Note: the PDK is modified. The flow below ran on ASAP7 with modified .lib files, in which the cells' delays, pin capacitances and power were randomly rescaled. The results are therefore not those of the original ASAP7. The other PDK files (.lef, .gds, wire RC) are unchanged.

File: src/rtl/mix_columns_engine.sv
// Sequential AES MixColumns / InvMixColumns engine over a 128-bit column-major state.
// Transforms COLS_PER_CYCLE columns per clock in place, with valid/ready on both sides.
module mix_columns_engine #(
  parameter int COLS_PER_CYCLE = 1
) (
  input  logic         clk,
  input  logic         rst,
  input  logic         in_valid,
  output logic         in_ready,
  input  logic [127:0] in_data,
  input  logic         in_inv,
  output logic         out_valid,
  input  logic         out_ready,
  output logic [127:0] out_data,
  output logic         busy
);

  localparam int N_STEPS = 4 / ((COLS_PER_CYCLE > 0) ? COLS_PER_CYCLE : 1);
  localparam logic [1:0] LAST_STEP = 2'(N_STEPS - 1);

  if (!(COLS_PER_CYCLE == 1 || COLS_PER_CYCLE == 2 || COLS_PER_CYCLE == 4)) begin : g_bad_cols
    $error("mix_columns_engine: COLS_PER_CYCLE must be 1, 2 or 4");
  end

  typedef enum logic [1:0] {IDLE = 2'd0, BUSY = 2'd1, DONE = 2'd2} state_t;

  state_t       state_q, state_d;
  logic [127:0] work_q, work_d;
  logic         mode_q, mode_d;
  logic [1:0]   step_q, step_d;
  logic         accept_s;

  function automatic logic [7:0] xtime(input logic [7:0] a);
    xtime = {a[6:0], 1'b0} ^ (a[7] ? 8'h1b : 8'h00);
  endfunction

  function automatic logic [7:0] mul2(input logic [7:0] a);
    mul2 = xtime(a);
  endfunction

  function automatic logic [7:0] mul3(input logic [7:0] a);
    mul3 = xtime(a) ^ a;
  endfunction

  // The inverse coefficients are sums of a, 2a, 4a and 8a from one xtime chain.
  function automatic logic [7:0] mul9(input logic [7:0] a);
    mul9 = xtime(xtime(xtime(a))) ^ a;
  endfunction

  function automatic logic [7:0] mulb(input logic [7:0] a);
    mulb = xtime(xtime(xtime(a))) ^ xtime(a) ^ a;
  endfunction

  function automatic logic [7:0] muld(input logic [7:0] a);
    muld = xtime(xtime(xtime(a))) ^ xtime(xtime(a)) ^ a;
  endfunction

  function automatic logic [7:0] mule(input logic [7:0] a);
    mule = xtime(xtime(xtime(a))) ^ xtime(xtime(a)) ^ xtime(a);
  endfunction

  function automatic logic [31:0] mix_col(input logic [31:0] col, input logic inv);
    logic [7:0] s0, s1, s2, s3;
    s0 = col[31:24];
    s1 = col[23:16];
    s2 = col[15:8];
    s3 = col[7:0];
    if (inv) begin
      mix_col = {mule(s0) ^ mulb(s1) ^ muld(s2) ^ mul9(s3),
                 mul9(s0) ^ mule(s1) ^ mulb(s2) ^ muld(s3),
                 muld(s0) ^ mul9(s1) ^ mule(s2) ^ mulb(s3),
                 mulb(s0) ^ muld(s1) ^ mul9(s2) ^ mule(s3)};
    end else begin
      mix_col = {mul2(s0) ^ mul3(s1) ^ s2 ^ s3,
                 s0 ^ mul2(s1) ^ mul3(s2) ^ s3,
                 s0 ^ s1 ^ mul2(s2) ^ mul3(s3),
                 mul3(s0) ^ s1 ^ s2 ^ mul2(s3)};
    end
  endfunction

  assign in_ready  = (state_q == IDLE) || ((state_q == DONE) && out_ready);
  assign accept_s  = in_valid && in_ready;
  assign out_valid = (state_q == DONE);
  assign busy      = (state_q == BUSY);
  assign out_data  = work_q;

  // State register, work register, latched mode and step counter
  always_ff @(posedge clk) begin
    if (rst) begin
      state_q <= IDLE;
      work_q  <= 128'd0;
      mode_q  <= 1'b0;
      step_q  <= 2'd0;
    end else begin
      state_q <= state_d;
      work_q  <= work_d;
      mode_q  <= mode_d;
      step_q  <= step_d;
    end
  end

  // Next-state logic: acceptance, per-step column transform, output handshake
  always_comb begin
    state_d = state_q;
    work_d  = work_q;
    mode_d  = mode_q;
    step_d  = step_q;
    case (state_q)
      IDLE, DONE: begin
        if (accept_s) begin
          work_d  = in_data;
          mode_d  = in_inv;
          step_d  = 2'd0;
          state_d = BUSY;
        end else if (state_q == DONE && out_ready) begin
          state_d = IDLE;
        end else begin
          state_d = state_q;
        end
      end
      BUSY: begin
        // Each column reads only its own pre-step bytes, so in-place update is safe.
        for (int c = 0; c < 4; c++) begin
          if ((c / COLS_PER_CYCLE) == int'(step_q)) begin
            work_d[127-32*c -: 32] = mix_col(work_q[127-32*c -: 32], mode_q);
          end else begin
            work_d[127-32*c -: 32] = work_q[127-32*c -: 32];
          end
        end
        if (step_q == LAST_STEP) begin
          step_d  = 2'd0;
          state_d = DONE;
        end else begin
          step_d  = step_q + 2'd1;
          state_d = BUSY;
        end
      end
      default: begin
        state_d = IDLE;
        step_d  = 2'd0;
      end
    endcase
  end

endmodule

File: config.mk
export PLATFORM = asap7
export DESIGN_NAME = mix_columns_engine
export DESIGN_NICKNAME = d
export VERILOG_FILES = /design/src/rtl/mix_columns_engine.sv
export SDC_FILE = /design/constraint.sdc
export NUM_CORES = 1
export LEC_CHECK = 0
export BUFFER_PORTS_ARGS = -buffer_cell BUFx3_ASAP7_75t_R
export CAP_MARGIN = 20
export CORE_MARGIN = 2
export CORE_UTILIZATION = 60
export CORNER = WC
export CTS_BUF_LIST = BUFx4_ASAP7_75t_R BUFx8_ASAP7_75t_R BUFx16f_ASAP7_75t_R
export DETAILED_ROUTE_END_ITERATION = 6
export PLACE_DENSITY = 0.88
export SYNTH_ARGS = -nofsm -noshare
export SYNTH_HDL_FRONTEND = slang
export SYNTH_SLANG_ARGS = --single-unit
export WC_NLDM_LIB_FILES = /design/modified/asap7sc7p5t_AO_RVT_SS_nldm_211120.lib /design/modified/asap7sc7p5t_INVBUF_RVT_SS_nldm_220122.lib /design/modified/asap7sc7p5t_OA_RVT_SS_nldm_211120.lib /design/modified/asap7sc7p5t_SIMPLE_RVT_SS_nldm_211120.lib /design/modified/asap7sc7p5t_SEQ_RVT_SS_nldm_220123.lib
File: constraint.sdc
# times in ps, capacitances in fF
create_clock -name clk -period 1165 [get_ports clk]
set_clock_uncertainty 20 [all_clocks]
set_input_delay 116.5 -clock clk [delete_from_list [all_inputs] [get_ports clk]]
set_output_delay 116.5 -clock clk [all_outputs]
set_load 1 [all_outputs]
File: asap7_excerpts/config.mk
# Some lines of asap7/config.mk
# A value set with ?= is a default, which the design's own settings replace.
export DONT_USE_CELLS          = *x1p*_ASAP7* *xp*_ASAP7*
export DONT_USE_CELLS          += SDF* ICG*
export PLACE_DENSITY ?= 0.60
export MIN_ROUTING_LAYER       ?= M2
export MIN_CLK_ROUTING_LAYER   ?= M4
export MAX_ROUTING_LAYER       ?= M7
File: asap7_excerpts/tech.lef
# Some lines of asap7/lef/asap7_tech_1x_201209.lef
LAYER M1
  TYPE ROUTING ;
  DIRECTION VERTICAL ;
  PITCH 0.036 ;
  WIDTH 0.018 ;
END M1
LAYER M2
  TYPE ROUTING ;
  DIRECTION HORIZONTAL ;
  WIDTH 0.018 ;
  PITCH 0.045 0.036 ;
END M2
LAYER M3
  TYPE ROUTING ;
  DIRECTION VERTICAL ;
  PITCH 0.036 ;
  WIDTH 0.018 ;
END M3
LAYER M4
  TYPE ROUTING ;
  DIRECTION HORIZONTAL ;
  PITCH 0.048 ;
  WIDTH 0.024 ;
END M4
LAYER M5
  TYPE ROUTING ;
  DIRECTION VERTICAL ;
  PITCH 0.048 ;
  WIDTH 0.024 ;
END M5
LAYER M6
  TYPE ROUTING ;
  DIRECTION HORIZONTAL ;
  PITCH 0.064 ;
  WIDTH 0.032 ;
END M6
LAYER M7
  TYPE ROUTING ;
  DIRECTION VERTICAL ;
  PITCH 0.064 ;
  WIDTH 0.032 ;
  TYPE ROUTING ;
  DIRECTION VERTICAL ;
END M7
# Some lines of asap7/lef/asap7sc7p5t_28_R_1x_220121a.lef
SITE asap7sc7p5t
  CLASS CORE ;
  SIZE 0.054 BY 0.270 ;
END asap7sc7p5t
File: asap7_excerpts/setRC.tcl
# Some lines of asap7/setRC.tcl
# kohm/um and fF/um, for estimates until the routed wires are extracted.
set_layer_rc -layer M2 -resistance 4.62311E-02 -capacitance 1.84542E-01
set_layer_rc -layer M3 -resistance 3.63251E-02 -capacitance 1.53955E-01
set_layer_rc -layer M4 -resistance 2.03083E-02 -capacitance 1.89434E-01
set_layer_rc -layer M5 -resistance 1.93005E-02 -capacitance 1.71593E-01
set_layer_rc -layer M6 -resistance 1.18619E-02 -capacitance 1.76146E-01
set_layer_rc -layer M7 -resistance 1.25311E-02 -capacitance 1.47030E-01
set_wire_rc -signal -resistance 3.23151E-02 -capacitance 1.73323E-01
set_wire_rc -clock -resistance 5.13971E-02 -capacitance 1.44549E-01
File: asap7_excerpts/modified/cells.lib
/* modified .lib: these are not the original PDK's values */
/* An excerpt, not the whole library; the values are the modified ones that the flow read. It holds,
   for a selection of cell families, the type with the most instances after synthesis of the first
   run. Some cells of the worst setup path after layout of the first run are included. Some of that
   path's arcs have their delay table, with only the index points near the path's slews and loads.
   Of an arc's conditions, only those that set its delay on the path are kept. The other tables are
   samples, cut to their first index points. All files have the units and conditions of the first.
   Everything else is left out. */
/* /design/modified/asap7sc7p5t_AO_RVT_SS_nldm_211120.lib (modified) */
library (asap7sc7p5t_AO_RVT_SS_nldm_211120) {
  delay_model : table_lookup;
  capacitive_load_unit (1,ff);
  leakage_power_unit : "1pW";
  time_unit : "1ps";
  voltage_unit : "1V";
  nom_voltage : 0.63;
  lu_table_template (delay_template_7x7_x1) {
    variable_1 : input_net_transition;
    variable_2 : total_output_net_capacitance;
  }
  cell (AO21x1_ASAP7_75t_R) {
    area : 0.08748;
    leakage_power () {
      value : 1771.08;
    }
    pin (Y) {
      direction : output;
      function : "(A1 * A2) + (B)";
      timing () {
        related_pin : "A2";
        timing_sense : positive_unate;
        timing_type : combinational;
        cell_fall (delay_template_7x7_x1) {
          index_1 ("20, 40");
          index_2 ("0.72, 1.44");
          values ( \
            "53.9573, 61.5059", \
            "63.4461, 70.8947" \
          );
        }
      }
    }
    pin (A1) {
      direction : input;
      capacitance : 0.391025;
    }
    pin (A2) {
      direction : input;
      capacitance : 0.401472;
    }
    pin (B) {
      direction : input;
      capacitance : 0.402147;
    }
  }
}
/* /design/modified/asap7sc7p5t_INVBUF_RVT_SS_nldm_220122.lib (modified) */
library (asap7sc7p5t_INVBUF_RVT_SS_nldm_211120) {
  lu_table_template (delay_template_7x7_x1) {
    variable_1 : input_net_transition;
    variable_2 : total_output_net_capacitance;
  }
  cell (BUFx2_ASAP7_75t_R) {
    area : 0.0729;
    leakage_power () {
      value : 1546.44;
    }
    pin (Y) {
      direction : output;
      function : "A";
    }
    pin (A) {
      direction : input;
      capacitance : 0.491305;
    }
  }
  cell (BUFx3_ASAP7_75t_R) {
    area : 0.08748;
    pin (Y) {
      direction : output;
      function : "A";
      timing () {
        related_pin : "A";
        timing_sense : positive_unate;
        timing_type : combinational;
        cell_rise (delay_template_7x7_x1) {
          index_1 ("80, 160");
          index_2 ("2.88, 5.76, 11.52");
          values ( \
            "60.7785, 69.5347, 85.8371", \
            "78.5364, 87.5772, 103.81" \
          );
        }
      }
    }
    pin (A) {
      direction : input;
      capacitance : 0.570076;
    }
  }
  cell (INVx1_ASAP7_75t_R) {
    area : 0.04374;
    leakage_power () {
      value : 855.661;
    }
    pin (Y) {
      direction : output;
      function : "!A";
      timing () {
        related_pin : "A";
        timing_sense : negative_unate;
        timing_type : combinational;
        cell_rise (delay_template_7x7_x1) {
          index_1 ("5, 10, 20");
          index_2 ("0.72, 1.44");
          values ( \
            "14.4072, 21.2038", \
            "16.973, 23.8164", \
            "22.0545, 29.0418" \
          );
        }
      }
    }
    pin (A) {
      direction : input;
      capacitance : 0.538252;
    }
  }
}
/* /design/modified/asap7sc7p5t_OA_RVT_SS_nldm_211120.lib (modified) */
library (asap7sc7p5t_OA_RVT_SS_nldm_211120) {
  lu_table_template (delay_template_7x7_x1) {
    variable_1 : input_net_transition;
    variable_2 : total_output_net_capacitance;
  }
  power_lut_template (power_template_7x7_x1) {
    variable_1 : input_transition_time;
    variable_2 : total_output_net_capacitance;
  }
  cell (OA211x2_ASAP7_75t_R) {
    area : 0.11664;
    leakage_power () {
      value : 2581.43;
    }
    pin (Y) {
      direction : output;
      function : "(A1 * B * C) + (A2 * B * C)";
      timing () {
        related_pin : "B";
        timing_sense : positive_unate;
        timing_type : combinational;
        when : "(A1 * A2 * C)";
        cell_fall (delay_template_7x7_x1) {
          index_1 ("20, 40");
          index_2 ("1.44, 2.88, 5.76");
          values ( \
            "94.4173, 104.622, 120.64", \
            "105.937, 116.136, 132.231" \
          );
        }
      }
      internal_power () {
        related_pin : "C";
        when : "(!A1 * A2 * B)";
        rise_power (power_template_7x7_x1) {
          index_1 ("5, 10, 20");
          index_2 ("1.44, 2.88, 5.76");
          values ( \
            "0.261009, 0.267849, 0.277574", \
            "0.259782, 0.266642, 0.276458", \
            "0.257621, 0.265026, 0.274704" \
          );
        }
      }
    }
    pin (A1) {
      direction : input;
      capacitance : 0.407266;
    }
    pin (A2) {
      direction : input;
      capacitance : 0.433263;
    }
    pin (B) {
      direction : input;
      capacitance : 0.328448;
    }
    pin (C) {
      direction : input;
      capacitance : 0.33764;
    }
  }
}
/* /design/modified/asap7sc7p5t_SIMPLE_RVT_SS_nldm_211120.lib (modified) */
library (asap7sc7p5t_SIMPLE_RVT_SS_nldm_211120) {
  lu_table_template (delay_template_7x7_x1) {
    variable_1 : input_net_transition;
    variable_2 : total_output_net_capacitance;
  }
  power_lut_template (power_template_7x7_x1) {
    variable_1 : input_transition_time;
    variable_2 : total_output_net_capacitance;
  }
  cell (AND2x2_ASAP7_75t_R) {
    area : 0.08748;
    leakage_power () {
      value : 1693.85;
    }
    pin (Y) {
      direction : output;
      function : "(A * B)";
      timing () {
        related_pin : "A";
        timing_sense : positive_unate;
        timing_type : combinational;
        cell_rise (delay_template_7x7_x1) {
          index_1 ("5, 10, 20");
          index_2 ("1.44, 2.88");
          values ( \
            "35.9811, 43.1957", \
            "37.7943, 45.0054", \
            "41.1253, 48.3138" \
          );
        }
      }
    }
    pin (A) {
      direction : input;
      capacitance : 0.434071;
    }
    pin (B) {
      direction : input;
      capacitance : 0.475676;
    }
  }
  cell (NAND2x1_ASAP7_75t_R) {
    area : 0.08748;
    leakage_power () {
      value : 1081.09;
    }
    pin (Y) {
      direction : output;
      function : "(!A) + (!B)";
      timing () {
        related_pin : "A";
        timing_sense : negative_unate;
        timing_type : combinational;
        cell_rise (delay_template_7x7_x1) {
          index_1 ("5, 10");
          index_2 ("0.72, 1.44, 2.88");
          values ( \
            "27.1732, 35.7894, 52.6588", \
            "30.1579, 38.8481, 55.7876" \
          );
        }
      }
    }
    pin (A) {
      direction : input;
      capacitance : 0.767666;
    }
    pin (B) {
      direction : input;
      capacitance : 0.767289;
    }
  }
  cell (NOR2x1_ASAP7_75t_R) {
    area : 0.08748;
    leakage_power () {
      value : 1541.88;
    }
    pin (Y) {
      direction : output;
      function : "(!A * !B)";
      timing () {
        related_pin : "A";
        timing_sense : negative_unate;
        timing_type : combinational;
        cell_rise (delay_template_7x7_x1) {
          index_1 ("5, 10, 20");
          index_2 ("0.72, 1.44");
          values ( \
            "14.7814, 19.7105", \
            "16.5114, 21.4771", \
            "19.5063, 24.5091" \
          );
        }
      }
    }
    pin (A) {
      direction : input;
      capacitance : 0.846185;
    }
    pin (B) {
      direction : input;
      capacitance : 0.860089;
    }
  }
  cell (OR2x2_ASAP7_75t_R) {
    area : 0.08748;
    leakage_power () {
      value : 1256.16;
    }
    pin (Y) {
      direction : output;
      function : "(A) + (B)";
      timing () {
        related_pin : "A";
        timing_sense : positive_unate;
        timing_type : combinational;
        cell_rise (delay_template_7x7_x1) {
          index_1 ("5, 10, 20");
          index_2 ("1.44, 2.88, 5.76");
          values ( \
            "33.1309, 39.87, 52.0672", \
            "35.5225, 42.2553, 54.4909", \
            "40.0541, 46.7695, 58.9757" \
          );
        }
      }
    }
    pin (A) {
      direction : input;
      capacitance : 0.397349;
    }
    pin (B) {
      direction : input;
      capacitance : 0.40893;
    }
  }
  cell (XNOR2x1_ASAP7_75t_R) {
    area : 0.17496;
    pin (Y) {
      direction : output;
      function : "(A * B) + (!A * !B)";
      timing () {
        related_pin : "B";
        timing_sense : positive_unate;
        timing_type : combinational;
        when : "A";
        cell_fall (delay_template_7x7_x1) {
          index_1 ("20, 40");
          index_2 ("0.72, 1.44");
          values ( \
            "53.3353, 59.8032", \
            "64.8024, 71.2101" \
          );
        }
      }
    }
    pin (A) {
      direction : input;
      capacitance : 1.11448;
    }
    pin (B) {
      direction : input;
      capacitance : 1.12154;
    }
  }
  cell (XNOR2x2_ASAP7_75t_R) {
    area : 0.16038;
    leakage_power () {
      value : 3968.75;
    }
    pin (Y) {
      direction : output;
      function : "(A * B) + (!A * !B)";
      internal_power () {
        related_pin : "B";
        when : "!A";
        rise_power (power_template_7x7_x1) {
          index_1 ("5, 10, 20");
          index_2 ("1.44, 2.88");
          values ( \
            "0.45545, 0.461948", \
            "0.451283, 0.457644", \
            "0.447172, 0.45357" \
          );
        }
      }
    }
    pin (A) {
      direction : input;
      capacitance : 0.721753;
    }
    pin (B) {
      direction : input;
      capacitance : 0.687033;
    }
  }
}
/* /design/modified/asap7sc7p5t_SEQ_RVT_SS_nldm_220123.lib (modified) */
library (asap7sc7p5t_SEQ_RVT_SS_nldm_220123) {
  lu_table_template (delay_template_7x7) {
    variable_1 : input_net_transition;
    variable_2 : total_output_net_capacitance;
  }
  power_lut_template (passive_power_template_7x1) {
    variable_1 : input_transition_time;
  }
  cell (DFFHQNx1_ASAP7_75t_R) {
    area : 0.2916;
    leakage_power () {
      value : 3274.17;
    }
    pin (QN) {
      direction : output;
      function : "IQN";
      timing () {
        related_pin : "CLK";
        timing_sense : non_unate;
        timing_type : rising_edge;
        cell_rise (delay_template_7x7) {
          index_1 ("20, 40");
          index_2 ("2.88, 5.76");
          values ( \
            "152.185, 186.182", \
            "163.13, 197.12" \
          );
        }
      }
    }
    pin (CLK) {
      direction : input;
      capacitance : 0.442172;
      internal_power () {
        when : "(!D * !QN)";
        fall_power (passive_power_template_7x1) {
          index_1 ("5, 10");
          values ( \
            "0.767213, 0.763638" \
          );
        }
      }
    }
    pin (D) {
      direction : input;
      capacitance : 0.519479;
    }
    ff (IQN,IQNN) {
      clocked_on : "CLK";
      next_state : "!D";
    }
  }
}
The following results are with the modified .lib, not the original.
* Word-level counts from Yosys, hierarchy flattened
Index checks and enable logic that the tools add are counted.
** Cells by class
- $add $sub $neg :: 1
- Multipliers :: 0
- Divide/modulo/power cells :: 0
- Order comparisons :: 0
- Equal/unequal tests :: 12
- Shift-type cells :: 0
- Mux-type cells :: 65
- Bitwise operators :: 256
- Reduce and logical (&&, ||, !) cells :: 12
** Operators with widths (count)
- $xor 8x8->8 :: 219
- $xor 8x5->8 :: 37
- $mux 32 :: 8
- $pmux 128 s2 :: 1
- $mux 5 :: 48
- $mux 128 :: 1
- $reduce_and 3->1 :: 4
- $mux 2 :: 5
- $ne 2x1->1 const B :: 4
- $pmux 2 s2 :: 2
- $eq 2x2->1 const A :: 2
- $eq 2x2->1 const B :: 2
- $logic_not 2->1 :: 2
- $ne 3x3->1 const B :: 1
- $add 2x1->2 const B :: 1
- $eq 1x2->1 const A :: 1
- $eq 2x1->1 const B :: 1
- $logic_and 1x1->1 :: 2
- $ne 2x2->1 const B :: 1
- $reduce_and 2->1 :: 1
- $reduce_bool 2->1 :: 1
- $reduce_or 2->1 :: 1
- $logic_or 1x1->1 :: 1
** Storage, ports and cells
- Register bits :: 133
- Bits in latches :: 0
- Bits in writable memories :: 0
- Memory bits (read-only) :: 0
- Bits of input ports :: 133
- Output and inout bits :: 131
- Logic and storage cells :: 353
- Memories :: 0

* Logic depth before layout (Yosys ltp)
Gate-level depths: netlist of the first run.
- Depth in word-level cells :: 14
- Depth in mapped cells :: 11
- Mapped depth without buffers :: 9

* Worst setup path after synthesis of the first run
OpenSTA, ideal clock, no wires.
- Path type :: reg-to-reg
- Start point :: register work_q[6], in the netlist out_data[6]
- End point :: register work_q[5], in the netlist out_data[5]
- Setup time :: 45.3 ps
- Arrival time :: 957.5 ps
- Data required time :: 1099.7 ps
- Slack :: 142.2 ps
- Cell stages (with the launch flop) :: 11
- Path buffers :: 1
- Period minus slack after synthesis :: 1022.8 ps
- Path through :: DFFHQNx1 XNOR2x1 XNOR2x2 XNOR2x1 XNOR2x2 XNOR2x1 NAND2x1 XNOR2x1 AO221x1 OA211x2 BUFx3
** Between the ends
- Word-level cells in the longest chain between the ends :: 10
** Ends and longest elaborated chain
- from (decl) :: line 28 : logic [127:0] work_q, work_d;
- from (signal assigned) :: line 96 : work_q <= work_d;
- $xor 8x8->8 :: line 34 : xtime = {a[6:0], 1'b0} ^ (a[7] ? 8'h1b : 8'h00);
- $mux 5 :: line 34
- $xor 8x5->8 (2 in a row) :: line 34
- $xor 8x8->8 (2 in a row) :: line 59 : mule = xtime(xtime(xtime(a))) ^ xtime(xtime(a)) ^ xtime(a);
- $xor 8x8->8 :: line 72 : mulb(s0) ^ muld(s1) ^ mul9(s2) ^ mule(s3)};
- $mux 32 :: line 68 : if (inv) begin
- $mux 32 :: line 124 : if ((c / COLS_PER_CYCLE) == int'(step_q)) begin
- $pmux 128 s2 :: line 108 : case (state_q)
Every way passes these cells. The select of a mux whose other input is x is not followed.
A chain may end at the register's enable or synchronous reset.

* Final worst setup path of the first run
- Start point :: register work_q[87], in the netlist out_data[87]
- End point :: register work_q[91], in the netlist out_data[91]
** Between the ends
- Word-level cells in the longest chain between the ends :: 12
- Elaborated cells on any way between the ends :: 16
- Classes of those cells :: 4 x mux; 12 x bitwise
** Ends and longest elaborated chain
- $mux 5 * :: line 34
- $xor 8x5->8 * :: line 34
- $xor 8x5->8 (2 in a row) :: line 34
- $xor 8x8->8 (2 in a row) :: line 51 : mulb = xtime(xtime(xtime(a))) ^ xtime(a) ^ a;
- $xor 8x8->8 (3 in a row) :: line 69 : mix_col = {mule(s0) ^ mulb(s1) ^ muld(s2) ^ mul9(s3),
- $mux 32 * :: line 68
- $mux 32 * :: line 124
- $pmux 128 s2 * :: line 108
Mark *: on every way between the ends. The rest lies on a longest branch, timed or not. The select of a mux whose other input is x is not followed.

* Cells and area after synthesis of the first run, for the excerpt's cell types
** Cells by type
- XNOR2x2 :: count 885, area 141.936 um2
- BUFx2 :: count 184, area 13.414 um2
- OA211x2 :: count 143, area 16.680 um2
- AO21x1 :: count 141, area 12.335 um2
- INVx1 :: count 137, area 5.992 um2
- DFFHQNx1 :: count 133, area 38.783 um2
- XNOR2x1 :: count 107, area 18.721 um2
- NAND2x1 :: count 92, area 8.048 um2
- AND2x2 :: count 49, area 4.287 um2
- BUFx3 :: count 30, area 2.624 um2
- NOR2x1 :: count 14, area 1.225 um2
- OR2x2 :: count 11, area 0.962 um2
- types not in the excerpt (15) :: count 296, area 41.028 um2
- total :: count 2222, area 306.034 um2

* Worst setup path after layout of the first run, arc by arc
Loads are pin plus wire capacitance. Wire resistance can move a delay away from a plain table lookup.
** Start of the path
- Path type :: reg-to-reg
- Clock arrival at the launching flip-flop :: 156.4 ps
** Arc by arc
- DFFHQNx1 :: timing arc CLK -> QN, edges rise -> rise, input wire delay 0.0 ps, input transition 24.5 ps, output load 5.19 fF, arc delay 181.6 ps, arrival at the output 338.0 ps
- BUFx3 :: timing arc A -> Y, edges rise -> rise, input wire delay 0.3 ps, input transition 148.9 ps, output load 7.54 fF, arc delay 89.7 ps, arrival at the output 427.9 ps
- XNOR2x2 :: timing arc B -> Y, edges rise -> fall, input wire delay 1.1 ps, input transition 58.6 ps, output load 3.83 fF, arc delay 126.3 ps, arrival at the output 555.4 ps
- XOR2x2 :: timing arc A -> Y, edges fall -> rise, input wire delay 0.6 ps, input transition 58.9 ps, output load 2.79 fF, arc delay 117.6 ps, arrival at the output 673.6 ps
- XNOR2x1 :: timing arc B -> Y, edges rise -> rise, input wire delay 0.5 ps, input transition 52.4 ps, output load 0.87 fF, arc delay 68.1 ps, arrival at the output 742.1 ps
- XNOR2x2 :: timing arc B -> Y, edges rise -> fall, input wire delay 0.1 ps, input transition 53.9 ps, output load 1.19 fF, arc delay 108.5 ps, arrival at the output 850.6 ps
- XNOR2x1 :: timing arc B -> Y, edges fall -> fall, input wire delay 0.1 ps, input transition 31.4 ps, output load 1.07 fF, arc delay 62.9 ps, arrival at the output 913.6 ps
- OA21x2 :: timing arc A2 -> Y, edges fall -> fall, input wire delay 0.1 ps, input transition 39.2 ps, output load 1.50 fF, arc delay 76.0 ps, arrival at the output 989.8 ps
- XNOR2x1 :: timing arc B -> Y, edges fall -> fall, input wire delay 0.2 ps, input transition 35.5 ps, output load 0.48 fF, arc delay 60.0 ps, arrival at the output 1050.0 ps
- AO21x1 :: timing arc A2 -> Y, edges fall -> fall, input wire delay 0.0 ps, input transition 30.8 ps, output load 0.52 fF, arc delay 57.0 ps, arrival at the output 1107.0 ps
- OA211x2 :: timing arc B -> Y, edges fall -> fall, input wire delay 0.0 ps, input transition 27.7 ps, output load 0.63 fF, arc delay 93.1 ps, arrival at the output 1200.1 ps
** End of the path
- Arrival time :: 1200.2 ps
- Data required time :: 1282.0 ps
- Slack :: 81.9 ps

The following results are with the modified .lib, not the original.
==> results.txt, run 1 <==
----------------------------------------------------
[Status]
  Result of the run ... completed

[Worst setup path]
  Most prevalent standard cell on the critical path ... XNOR2x1
  RR Startpoint ... out_data[87]
  Kind of launch point of the worst setup path ... flop
  Slowest library cell on the worst path ... DFFHQNx1
  Crit. End Element ... flop
  Worst Setup SP ... out_data[87]
  Kind of critical path ... flop to flop
  Highest cell delay on the worst timing path ... 182 ps
  Worst endpoint required time ... 1282 ps
  Maximum fanout along the worst path ... 6
  Cell-by-cell trace of the critical path ... BUFx3, XNOR2x2, XOR2x2, XNOR2x1, XNOR2x2, XNOR2x1, OA21x2, XNOR2x1, AO21x1, OA211x2
  Data arrival at the endpoint of the critical path ... 1200 ps

[Timing]
  Setup WS post-layout ... 81.9 ps
  Remaining max-slew budget at the tightest pin ... 12.2%
  Setup repair after global routing missed its margin ... no
  Tightest Pin Transition ... 281 ps
  Final slew viol count ... 0
  Maximum clock frequency ... 923 MHz
  Total of endpoints with negative setup slack in the final report ... 0
  Setup TNS ... 0 ps
  Worst-case hold slack ... 22.0 ps
  Final worst-path cycle share ... 93.0%
  Final Hold Violating Endpoints ... 0
  Minimum period implied by the final worst setup slack ... 1083 ps

[Place]
  Placer's final routability congestion estimate ... 0.624
  Setup Slack @ Placement ... 101 ps
  Number of buffers inserted by port buffering ... 263
  Dpl hpwl ... 6120 um

[Power]
  Leakage ... 4.20 uW
  Combinational group share of total power ... 77.0%
  Flop pwr share ... 13.7%
  PD cells ... 5300 nW/um^2
  Power Internal ... 1280 uW
  Portion of total power attributed to the clock network ... 9.4%
  Maximum resistive drop on vdd ... 0.00234 V
  Sw Share ... 26.4%
  Switching Power ... 462 uW

[Logic synthesis]
  Compound-gate portion of the synthesized area ... 16.1%
  Seq/Total Area, Yosys ... 12.7%
  Xor/xnor share of the synthesized area ... 58.0%
  Synthesized instance count ... 2222
  Share of synthesized cell area in and, or, nand and nor gates ... 5.24%
  Summed instance area of the synthesized netlist ... 306 um^2
  Synthesized flop and latch total ... 133
  Unique masters post-synth ... 27
  Syn. warnings ... 1
  Post-synthesis share of cell area spent on full adders, half adders and majority gates ... 0%
  Dominant combinational cell family by area after synthesis ... XOR/XNOR gates
  Average cell area after synthesis ... 0.138 um^2
  Total nets after synthesis ... 2355

[Job]
  Max-cap violations ... 0

[Min path]
  Hold path start ... in_data[68]
  Hold crit path type ... input port to flop

[Final layout]
  Final net count ... 2482
  Number of inserted filler cells in the final layout ... 2117
  Area added between synthesis and finish ... 7.79%
  ANT cells ... 0
  Fraction of layout cells with a size suffix above 1 ... 69.7%

[Clocking]
  Maximum count of clock buffers along a single path ... 2
  Library cell used as clock root buffer ... BUFx8
  Deepest level of the CTS H-tree ... 4
  Clock latency of the later-clocked register in the worst-skew pair ... 159 ps
  Worst-path clk slew ... 25 ps
  Setup Fix Bufs, Post-CTS ... 0
  Clock tree from TritonCTS ... built
  Number of clock buffers inserted by TritonCTS ... 17
  Number of sinks driven by the clock tree ... 133

[Floorplanning]
  CORE AREA ... 505 um^2
  Overall die width ... 26.6 um
  Die Footprint ... 707 um^2
  Die H ... 26.6 um
  Rows ... 83
  Initial core utilization ... 60.6%
  I/O pin cnt ... 264

[GRT]
  Overflow left after global routing ... 0
  Maximum number of pins on one net before global-route repair ... 102
  First-pass GRT wire length ... 11600 um
  Vias in the first global route ... 18900
  Total track usage ... 13.3%

[Routing]
  Average wire per standard cell ... 3.15 um
  Count of nets left with antenna violations after detail routing ... 0
  Total Routed Length ... 7970 um
  Routed vias ... 20500
  Vias per Instance ... 8.12
  Violation count after the first detailed-route iteration ... 349
  Drt pass-1 iters ... 4
  DRC ... 0

----------------------------------------------------
## power by group through the flow
stage	clock, uW	sequential (uW)	combinational, uW
6_report	164	239	1350
4_1_cts	164	238	1340
3_5_place_dp	0	244	1330
2_1_floorplan	0	232	1220
3_3_place_gp	0	243	1310
5_1_grt	168	240	1380
## synth_stat cells
library cell	count	area (um^2)
XNOR2x2	885	142
BUFx2	184	13.4
OA211x2	143	16.7
AO21x1	141	12.3
INVx1	137	5.99
DFFHQNx1	133	38.8
XNOR2x1	107	18.7
XOR2x2	105	16.8
NAND2x1	92	8.05
OA21x2	76	7.76
AND2x2	49	4.29
AOI211x1	35	6.12
BUFx3	30	2.62
AO221x1	29	4.23
AOI21x1	14	1.63
NOR2x1	14	1.22
OR2x2	11	0.962
OR3x1	10	0.875
BUFx4f	7	0.816
BUFx6f	7	1.02
AND3x1	6	0.525
BUFx12f	2	0.525
AO32x1	1	0.117
AOI221x1	1	0.204
OA22x2	1	0.146
OAI21x1	1	0.117
OR4x1	1	0.102
## layout make-up
cell class                 instances  area, um^2  share of cell area (%)
multi-input combinational       1722         243                    73.6
sequential                       133        38.8                    11.8
timing repair buffer             338        30.0                    9.10
clock buffer                      24        6.68                    2.02
inverter                         137        6.12                    1.86
tap                              166        4.84                    1.47
clock inverter                     7       0.539                   0.164
## final timing paths
path / cells past startpoint / endpoint / slack, ps
min reg2reg: 1 / out_data[7] / 152
max: 10 / out_data[91] / 82
max reg2reg: 10 / out_data[91] / 82
min: 4 / out_data[68] / 22
## flip-flops by register name, indices dropped and copies added (netlist names)
name / cells
step_q: 2
out_data: 128
state_q: 2
mode_q: 1
## layout by cell type, fill, tap and decap left out, drive strengths merged, types with 10 or more instances in the layout
| cell type | count |
|---|---|
| NOR2 | 14 |
| NAND2 | 92 |
| XNOR2 | 992 |
| OR2 | 11 |
| INV | 144 |
| OA21 | 76 |
| AO21 | 141 |
| AND2 | 49 |
| AOI21 | 14 |
| AO221 | 29 |
| OA211 | 143 |
| BUF | 362 |
| AOI211 | 35 |
| XOR2 | 105 |
| DFFHQN | 133 |
| OR3 | 10 |
## metal layers
metal	routed length (um)	global-route usage, %
M4	995	4.07
M6	0	0
M5	255	3.07
M7	0	0
M3	4100	29.0
M2	2620	28.0
## kinds of logic (layout without fill, tap and decap cells)
family / count (synthesis) / in the layout
XOR/XNOR: 1097 / 1097
AO/OA/AOI/OAI: 442 / 442
buffers and inverters: 367 / 506
AND/OR/NAND/NOR: 183 / 183
flip-flops: 133 / 133
## critical path, delay by kind of cell (launching register included)
| family | cells | cell delay, ps |
|---|---|---|
| XOR/XNOR | 6 | 543 |
| flip-flops | 1 | 182 |
| AO/OA/AOI/OAI | 3 | 226 |
| buffers and inverters | 1 | 90 |
## what timing repair did
action                    in CTS  in global routing
hold endpoints to repair       2                  0
hold buffers                   2                  0
resized for setup              0                  0
## metrics by stage
step | area, um^2 | total power, uW | cells | util (%)
4_1_cts | 330 | 1740 | 2526 | 65.3
3_5_place_dp | 322 | 1570 | 2493 | 63.8
3_3_place_gp | 322 | 1560 | 2493 | 63.8
5_1_grt | 330 | 1790 | 2527 | 65.4
6_report | 330 | 1750 | 2527 | 65.4
2_1_floorplan | 306 | 1450 | 2222 | -
(Power assumes the default switching activity.)
==> inputs of run 2 (changes only) <==
GPL_TIMING_DRIVEN = 0   (was not set)
The following results are with the modified .lib, not the original.
==> run 2 against run 1 <==
  * Combinational power about the same
  * Flip-flop and latch count unchanged
  * Critical endpoint is now out_data[5]
  * Critical path depth unchanged
  * Highest routed layer is now M6
  * Largest cell class unchanged
  * Sequential power down 4%
==> results.txt, run 2 (same netlist as run 1, synthesis figures left out) <==
----------------------------------------------------
[Status]
  Result of the run ... completed

[Worst setup path]
  Slowest library cell on the worst path ... DFFHQNx1
  Crit-path leading delay family ... XOR/XNOR gates
  Maximum fanout along the worst path ... 6 (unchanged)
  RR Endpoint ... out_data[5]
  Highest cell delay on the worst timing path ... 199 ps (+18 ps)
  RR Startpoint ... out_data[6]
  Depth of the worst register-to-register path ... 10 (unchanged)
  Worst endpoint required time ... 1280 ps (-2 ps)
  Data arrival at the endpoint of the critical path ... 1255 ps (+55 ps)
  Crit. End Element ... flop
  Cell-by-cell trace of the critical path ... XNOR2x1, XNOR2x2, XNOR2x1, XNOR2x2, XNOR2x1, NAND2x1, XNOR2x1, AO221x1, OA211x2, BUFx3
  Count of buffering cells on the critical path with inverters included ... 1 (unchanged)
  Flop2flop setup slack ... 24 ps (-57 ps)
  Kind of critical path ... flop to flop
  Most prevalent standard cell on the critical path ... XNOR2x1
  Kind of launch point of the worst setup path ... flop

[Timing]
  Final slew viol count ... 0 (unchanged)
  Worst-case hold slack ... 7.20 ps (-14.8 ps)
  Setup repair after global routing missed its margin ... no
  Remaining max-slew budget at the tightest pin ... 28.4% (+16 points)
  Tightest Pin Transition ... 229 ps (-51.7 ps)
  Total of endpoints with negative setup slack in the final report ... 0 (unchanged)
  Minimum period implied by the final worst setup slack ... 1141 ps (+57.5 ps)
  Setup TNS ... 0 ps (unchanged)
  Final Hold Violating Endpoints ... 0 (unchanged)
  Maximum clock frequency ... 877 MHz (-5.0%)
  Final worst-path cycle share ... 97.9% (+4.9 points)

[Place]
  Number of placed cells counting well taps ... 2651 (+6.3%)
  Placer's final routability congestion estimate ... 0.673 (+7.8%)
  Dpl hpwl ... 7480 um (+22%)
  Number of buffers inserted by port buffering ... 263 (unchanged)
  Cell Area, Placed ... 334 um^2 (+3.6%)

[Power]
  Portion of total power attributed to the clock network ... 9.1% (-0.3 points)
  Leakage ... 4.35 uW (+3.5%)
  Flop pwr share ... 13.0% (-0.7 points)
  Power Internal ... 1290 uW (+0.43%)
  PD cells ... 5190 nW/um^2 (-2.1%)
  Switching Power ... 477 uW (+3.4%)
  Maximum resistive drop on vdd ... 0.00189 V (-19%)
  Sw Share ... 27.0% (+0.57 points)
  Combinational group share of total power ... 78.0% (+1.0 points)

[Final layout]
  Area added between synthesis and finish ... 11.4%
  Commonest cells after routing, fill and taps aside ... XNOR2x2, BUFx3, BUFx2
  Final net count ... 2638 (+6.3%)
  Combined area of the multi-input logic cells ... 243 um^2 (about the same)
  Total non-filler cell area in the finished layout ... 341 um^2 (+3.4%)
  ANT cells ... 0 (unchanged)
  Layout Cells excl Fill ... 2684 (+6.2%)
  FF/Latch Area ... 38.8 um^2 (about the same)
  Number of inserted filler cells in the final layout ... 2192 (+3.5%)
  Most frequent standard cell in the layout excluding fill and tap cells ... XNOR2x2
  Largest register FFs ... 128 (unchanged)
  Fraction of layout cells with a size suffix above 1 ... 71.3% (+1.7 points)

[Routing]
  Drt pass-1 iters ... 4 (unchanged)
  Average wire per standard cell ... 3.55 um (+13%)
  DRC ... 0 (unchanged)
  Total Routed Length ... 9530 um (+20%)
  Violation count after the first detailed-route iteration ... 467 (+34%)
  Count of nets left with antenna violations after detail routing ... 0 (unchanged)
  Routed vias ... 22700 (+11%)
  Vias per Instance ... 8.46 (+4.1%)

[Clocking]
  Maximum count of clock buffers along a single path ... 2 (unchanged)
  Post-cts gate resize count ... 0 (unchanged)
  Number of sinks driven by the clock tree ... 133 (unchanged)
  Clock tree from TritonCTS ... built
  Library cell used as clock root buffer ... BUFx8
  Clock latency of the later-clocked register in the worst-skew pair ... 160 ps (about the same)
  Number of clock buffers inserted by TritonCTS ... 17 (unchanged)
  Worst-path clk slew ... 27 ps (+2 ps)
  Deepest level of the CTS H-tree ... 4 (unchanged)

[Min path]
  End point of the most critical hold path ... out_data[1]
  Hold path start ... in_data[1]
  Hold path cells ... 3 (-1)
  Hold crit path type ... input port to flop

[GRT]
  Total track usage ... 15.8% (+2.5 points)
  M4 GRT Util ... 7.70% (+3.6 points)
  Vias in the first global route ... 19900 (+5.1%)
  Overflow left after global routing ... 0 (unchanged)
  M3 GRT Util ... 31.6% (+2.6 points)
  M2 Usage GRT ... 32.2% (+4.2 points)
  Maximum number of pins on one net before global-route repair ... 17 (-83%)
  First-pass GRT wire length ... 13200 um (+14%)
  GRT busiest layer ... M2

[Floorplanning]
  Overall die width ... 26.6 um (unchanged)
  Initial core utilization ... 60.6% (unchanged)
  Rows ... 83 (unchanged)
  I/O pin cnt ... 264 (unchanged)
  Die Footprint ... 707 um^2 (unchanged)
  CORE AREA ... 505 um^2 (unchanged)
  Die H ... 26.6 um (unchanged)

[Job]
  Max-cap violations ... 0 (unchanged)

----------------------------------------------------
==> run 2: per-stage QoR <==
step | utilization, % | setup WS [ps] | total power (uW)
3_5_place_dp | 66.2 | 32.5 | 1590
5_1_grt | 67.6 | 16.5 | 1800
2_1_floorplan | - | 142 | 1450
4_1_cts | 67.6 | 36.5 | 1750
3_3_place_gp | 66.2 | 49.2 | 1570
6_report | 67.6 | 24.4 | 1770
==> run 2: worst max path at each step <==
stage / from / endpoint / cells after the start
2_1_floorplan: out_data[6] / out_data[5] / 10
5_1_grt: out_data[6] / out_data[5] / 10
4_1_cts: out_data[6] / out_data[5] / 10
3_5_place_dp: out_data[6] / out_data[5] / 10
6_report: out_data[6] / out_data[5] / 10
3_3_place_gp: out_data[6] / out_data[5] / 10
==> run 2: power by group through the flow <==
stage | Combinational [uW] | Clock, uW | Sequential (uW)
2_1_floorplan | 1220 | 0 | 232
3_3_place_gp | 1340 | 0 | 235
3_5_place_dp | 1360 | 0 | 235
4_1_cts | 1360 | 159 | 229
5_1_grt | 1400 | 164 | 230
6_report | 1380 | 160 | 230
==> run 2: worst register-to-register path, delay by kind of cell (launching register included) <==
kind | cells | stage delay [ps]
AOI/OAI and AO/OA | 2 | 160
xor gates and xnor gates | 6 | 652
DFF | 1 | 199
and+or+nand+nor | 1 | 49
buffers and inverters | 1 | 37
==> run 2: layout make-up <==
| cell class | count | share of cell area [%] |
|---|---|---|
| buffer | 230 | 5.39 |
| clock buffer | 24 | 1.92 |
| clock inverter | 8 | 0.171 |
| inverter | 137 | 1.76 |
| multi-input combinational | 1722 | 71.2 |
| sequential | 133 | 11.4 |
| tap | 166 | 1.42 |
| timing repair buffer | 264 | 6.77 |
==> run 2: timing repair <==
item                                   CTS  global route
endpoints found under the hold margin    1             0
setup buffers                            0             0
hold buffers                             1             0
==> run 2: per-layer routing <==
layer | vias to the layer above | wire length [um]
M7 | - | 0
M6 | 0 | 25
M5 | 28 | 542
M4 | 439 | 1690
M3 | 2410 | 4470
M2 | 12400 | 2800
M1 | 7423 | -
==> inputs of run 3 (changes only) <==
CORE_ASPECT_RATIO = 0.9   (was not set)
The following results are with the modified .lib, not the original.
==> run 3 against run 2 <==
  * Die area about the same
  * Register-to-register slack worse by 4 ps
  * Sequential share of layout area about the same
  * First-iteration DRC count down 9.9%
  * Design area about the same
  * Power up 0.40%
  * Maximum frequency down 0.34%
  * Critical path type unchanged
  * Non-clock buffer count unchanged
  * Wire length down 0.30%
  * Global-route usage down 0.070 points
  * Final cell count down 0.41%
  * Critical endpoint unchanged
  * Via count about the same
==> results.txt, run 3 (same netlist as run 1, synthesis figures left out) <==
----------------------------------------------------
[Final layout]
  Total non-filler cell area in the finished layout ... 341 um^2 (about the same)
  Final net count ... 2638 (unchanged)
  Combined area of the multi-input logic cells ... 243 um^2 (unchanged)
  FF/Latch Area ... 38.8 um^2 (unchanged)
  ANT cells ... 0 (unchanged)
  Commonest cells after routing, fill and taps aside ... XNOR2x2, BUFx3, BUFx2
  Number of inserted filler cells in the final layout ... 2122 (-3.2%)
  Largest register FFs ... 128 (unchanged)
  Fraction of layout cells with a size suffix above 1 ... 71.3% (about the same)
  Most frequent standard cell in the layout excluding fill and tap cells ... XNOR2x2
  Area added between synthesis and finish ... 11.5% (about the same)

[Clocking]
  Number of clock buffers inserted by TritonCTS ... 17 (unchanged)
  Library cell used as clock root buffer ... BUFx8
  Worst-path clk slew ... 26 ps (about the same)
  Clock tree from TritonCTS ... built
  Number of sinks driven by the clock tree ... 133 (unchanged)
  Clock latency of the later-clocked register in the worst-skew pair ... 160 ps (about the same)
  Setup Fix Bufs, Post-CTS ... 0 (unchanged)
  Deepest level of the CTS H-tree ... 4 (unchanged)
  Maximum count of clock buffers along a single path ... 2 (unchanged)

[Place]
  Cell Area, Placed ... 334 um^2 (about the same)
  Placer's final routability congestion estimate ... 0.678 (+0.85%)
  Number of buffers inserted by port buffering ... 263 (unchanged)
  Dpl hpwl ... 7510 um (+0.30%)

[Timing]
  Final slew viol count ... 0 (unchanged)
  Maximum clock frequency ... 874 MHz (-0.34%)
  Remaining max-slew budget at the tightest pin ... 34.5% (+6.1 points)
  Final Hold Violating Endpoints ... 0 (unchanged)
  Setup repair after global routing missed its margin ... no
  Tightest Pin Transition ... 210 ps (-19.5 ps)
  Setup TNS ... 0 ps (unchanged)
  Total of endpoints with negative setup slack in the final report ... 0 (unchanged)
  Minimum period implied by the final worst setup slack ... 1145 ps (+3.91 ps)
  Final worst-path cycle share ... 98.2% (+0.34 points)

[Power]
  Maximum resistive drop on vdd ... 0.00214 V (+14%)
  PD cells ... 5210 nW/um^2 (+0.36%)
  Leakage ... 4.36 uW (+0.18%)

[Routing]
  Average wire per standard cell ... 3.55 um (+0.11%)
  DRC ... 0 (unchanged)
  Length of routed M3 wiring ... 4450 um (-0.36%)
  Count of nets left with antenna violations after detail routing ... 0 (unchanged)
  M4 wire length ... 1730 um (+2.4%)
  Vias per Instance ... 8.49 (+0.46%)
  Routed vias ... 22700 (+0.053%)
  M2 routed wirelength after detailed routing ... 2770 um (-1.0%)
  Violation count after the first detailed-route iteration ... 421 (-9.9%)
  Drt pass-1 iters ... 4 (unchanged)
  Total Routed Length ... 9500 um (-0.30%)

[Floorplanning]
  Overall die width ... 27.8 um (+4.6%)
  I/O pin cnt ... 264 (unchanged)
  Initial core utilization ... 61.3% (+0.65 points)
  Rows ... 78 (-6.0%)
  Die H ... 25.4 um (-4.4%)
  Die Footprint ... 707 um^2 (about the same)
  CORE AREA ... 499 um^2 (-1.1%)

[Min path]
  Hold crit path type ... input port to flop
  Hold path cells ... 3 (unchanged)
  Hold path start ... in_data[1]
  End point of the most critical hold path ... out_data[1]

[Worst setup path]
  Count of buffering cells on the critical path with inverters included ... 1 (unchanged)
  RR Endpoint ... out_data[5]
  Most prevalent standard cell on the critical path ... XNOR2x1
  Crit. End Element ... flop
  Depth of the worst register-to-register path ... 10 (unchanged)
  Flop2flop setup slack ... 20 ps (-4 ps)
  RR Startpoint ... out_data[6]
  Maximum fanout along the worst path ... 6 (unchanged)
  Cell-by-cell trace of the critical path ... XNOR2x1, XNOR2x2, XNOR2x1, XNOR2x2, XNOR2x1, NAND2x1, XNOR2x1, AO221x1, OA211x2, BUFx3
  Slowest library cell on the worst path ... DFFHQNx1
  Kind of critical path ... flop to flop
  Highest cell delay on the worst timing path ... 198 ps (about the same)
  Kind of launch point of the worst setup path ... flop
  Worst endpoint required time ... 1277 ps (-2 ps)
  Data arrival at the endpoint of the critical path ... 1257 ps (+2 ps)
  Crit-path leading delay family ... XOR/XNOR gates

[GRT]
  Maximum number of pins on one net before global-route repair ... 17 (unchanged)
  Overflow left after global routing ... 0 (unchanged)
  First-pass GRT wire length ... 13200 um (+0.28%)
  Vias in the first global route ... 20200 (+1.6%)
  Total track usage ... 15.7% (-0.070 points)

[Status]
  Result of the run ... completed

[Job]
  Max-cap violations ... 0 (unchanged)

----------------------------------------------------
==> run 3: cell types whose count changed in the layout (fill, tap and decap cells not counted), sizes merged <==
cell and delta:
BUF +2, INV -3
==> run 3: worst max-delay path by stage <==
stage / slack, ps / start / cells after the start / end
floorplan: 142 / out_data[6] / 10 / out_data[5]
global placement: 50 / out_data[6] / 10 / out_data[5]
detailed placement: 27 / out_data[6] / 10 / out_data[5]
CTS: 33 / out_data[6] / 10 / out_data[5]
global route: 2 / out_data[6] / 10 / out_data[5]
finish: 20 / out_data[6] / 10 / out_data[5]
==> run 3: timing repair <==
action                                 in CTS  in global routing
gates resized for setup                     0                  0
endpoints found under the hold margin       1                  0
hold buffers                                1                  0
==> run 3: per-layer routing <==
layer  vias to the layer above  part of all wire (%)  track usage, %
M7                           -                  0.13           0.127
M6                           4                  0.12         0.00860
M5                          21                   5.5            5.52
M4                         404                    18            7.68
M3                        2422                    47            31.4
M2                       12400                    29            32.1
M1                        7419                     -               -
==> run 3: per-stage QoR <==
stage | total power, uW | std cells | setup slack [ps] | hold WS [ps] | utilization [%]
after floorplan | 1450 | 2222 | 142 | 120 | -
after global placement | 1570 | 2641 | 50.4 | 158 | 66.8
after detailed placement | 1590 | 2641 | 26.5 | 160 | 66.8
after CTS | 1760 | 2673 | 32.6 | 7.87 | 68.3
after global routing | 1810 | 2673 | 1.63 | 10.3 | 68.3
final | 1780 | 2673 | 20.5 | 9.26 | 68.3
==> run 3: power by group <==
part	switching, uW	leakage (uW)	total, uW	internal [uW]
sequential	14.8	0.389	230	215
clock	53.6	0.133	170	116
combinational	408	3.84	1380	965
total	476	4.36	1780	1300
==> run 3: worst reg2reg max path, delay by kind of cell (launching register included) <==
| family | cells | stage delay (ps) |
|---|---|---|
| simple gates | 1 | 50 |
| flops | 1 | 198 |
| buf+inv | 1 | 37 |
| compound gates | 2 | 159 |
| xor+xnor | 6 | 657 |
==> run 3: area by class of cell <==
cell class              instances  area share [%]
multi-input cells            1722            71.2
flip-flops and latches        133            11.4
repair buffers                264            6.76
plain buffers                 230            5.39
clock buffers                  26            2.10
inverters                     137            1.76
well taps                     156            1.33
clock inverters                 5           0.107
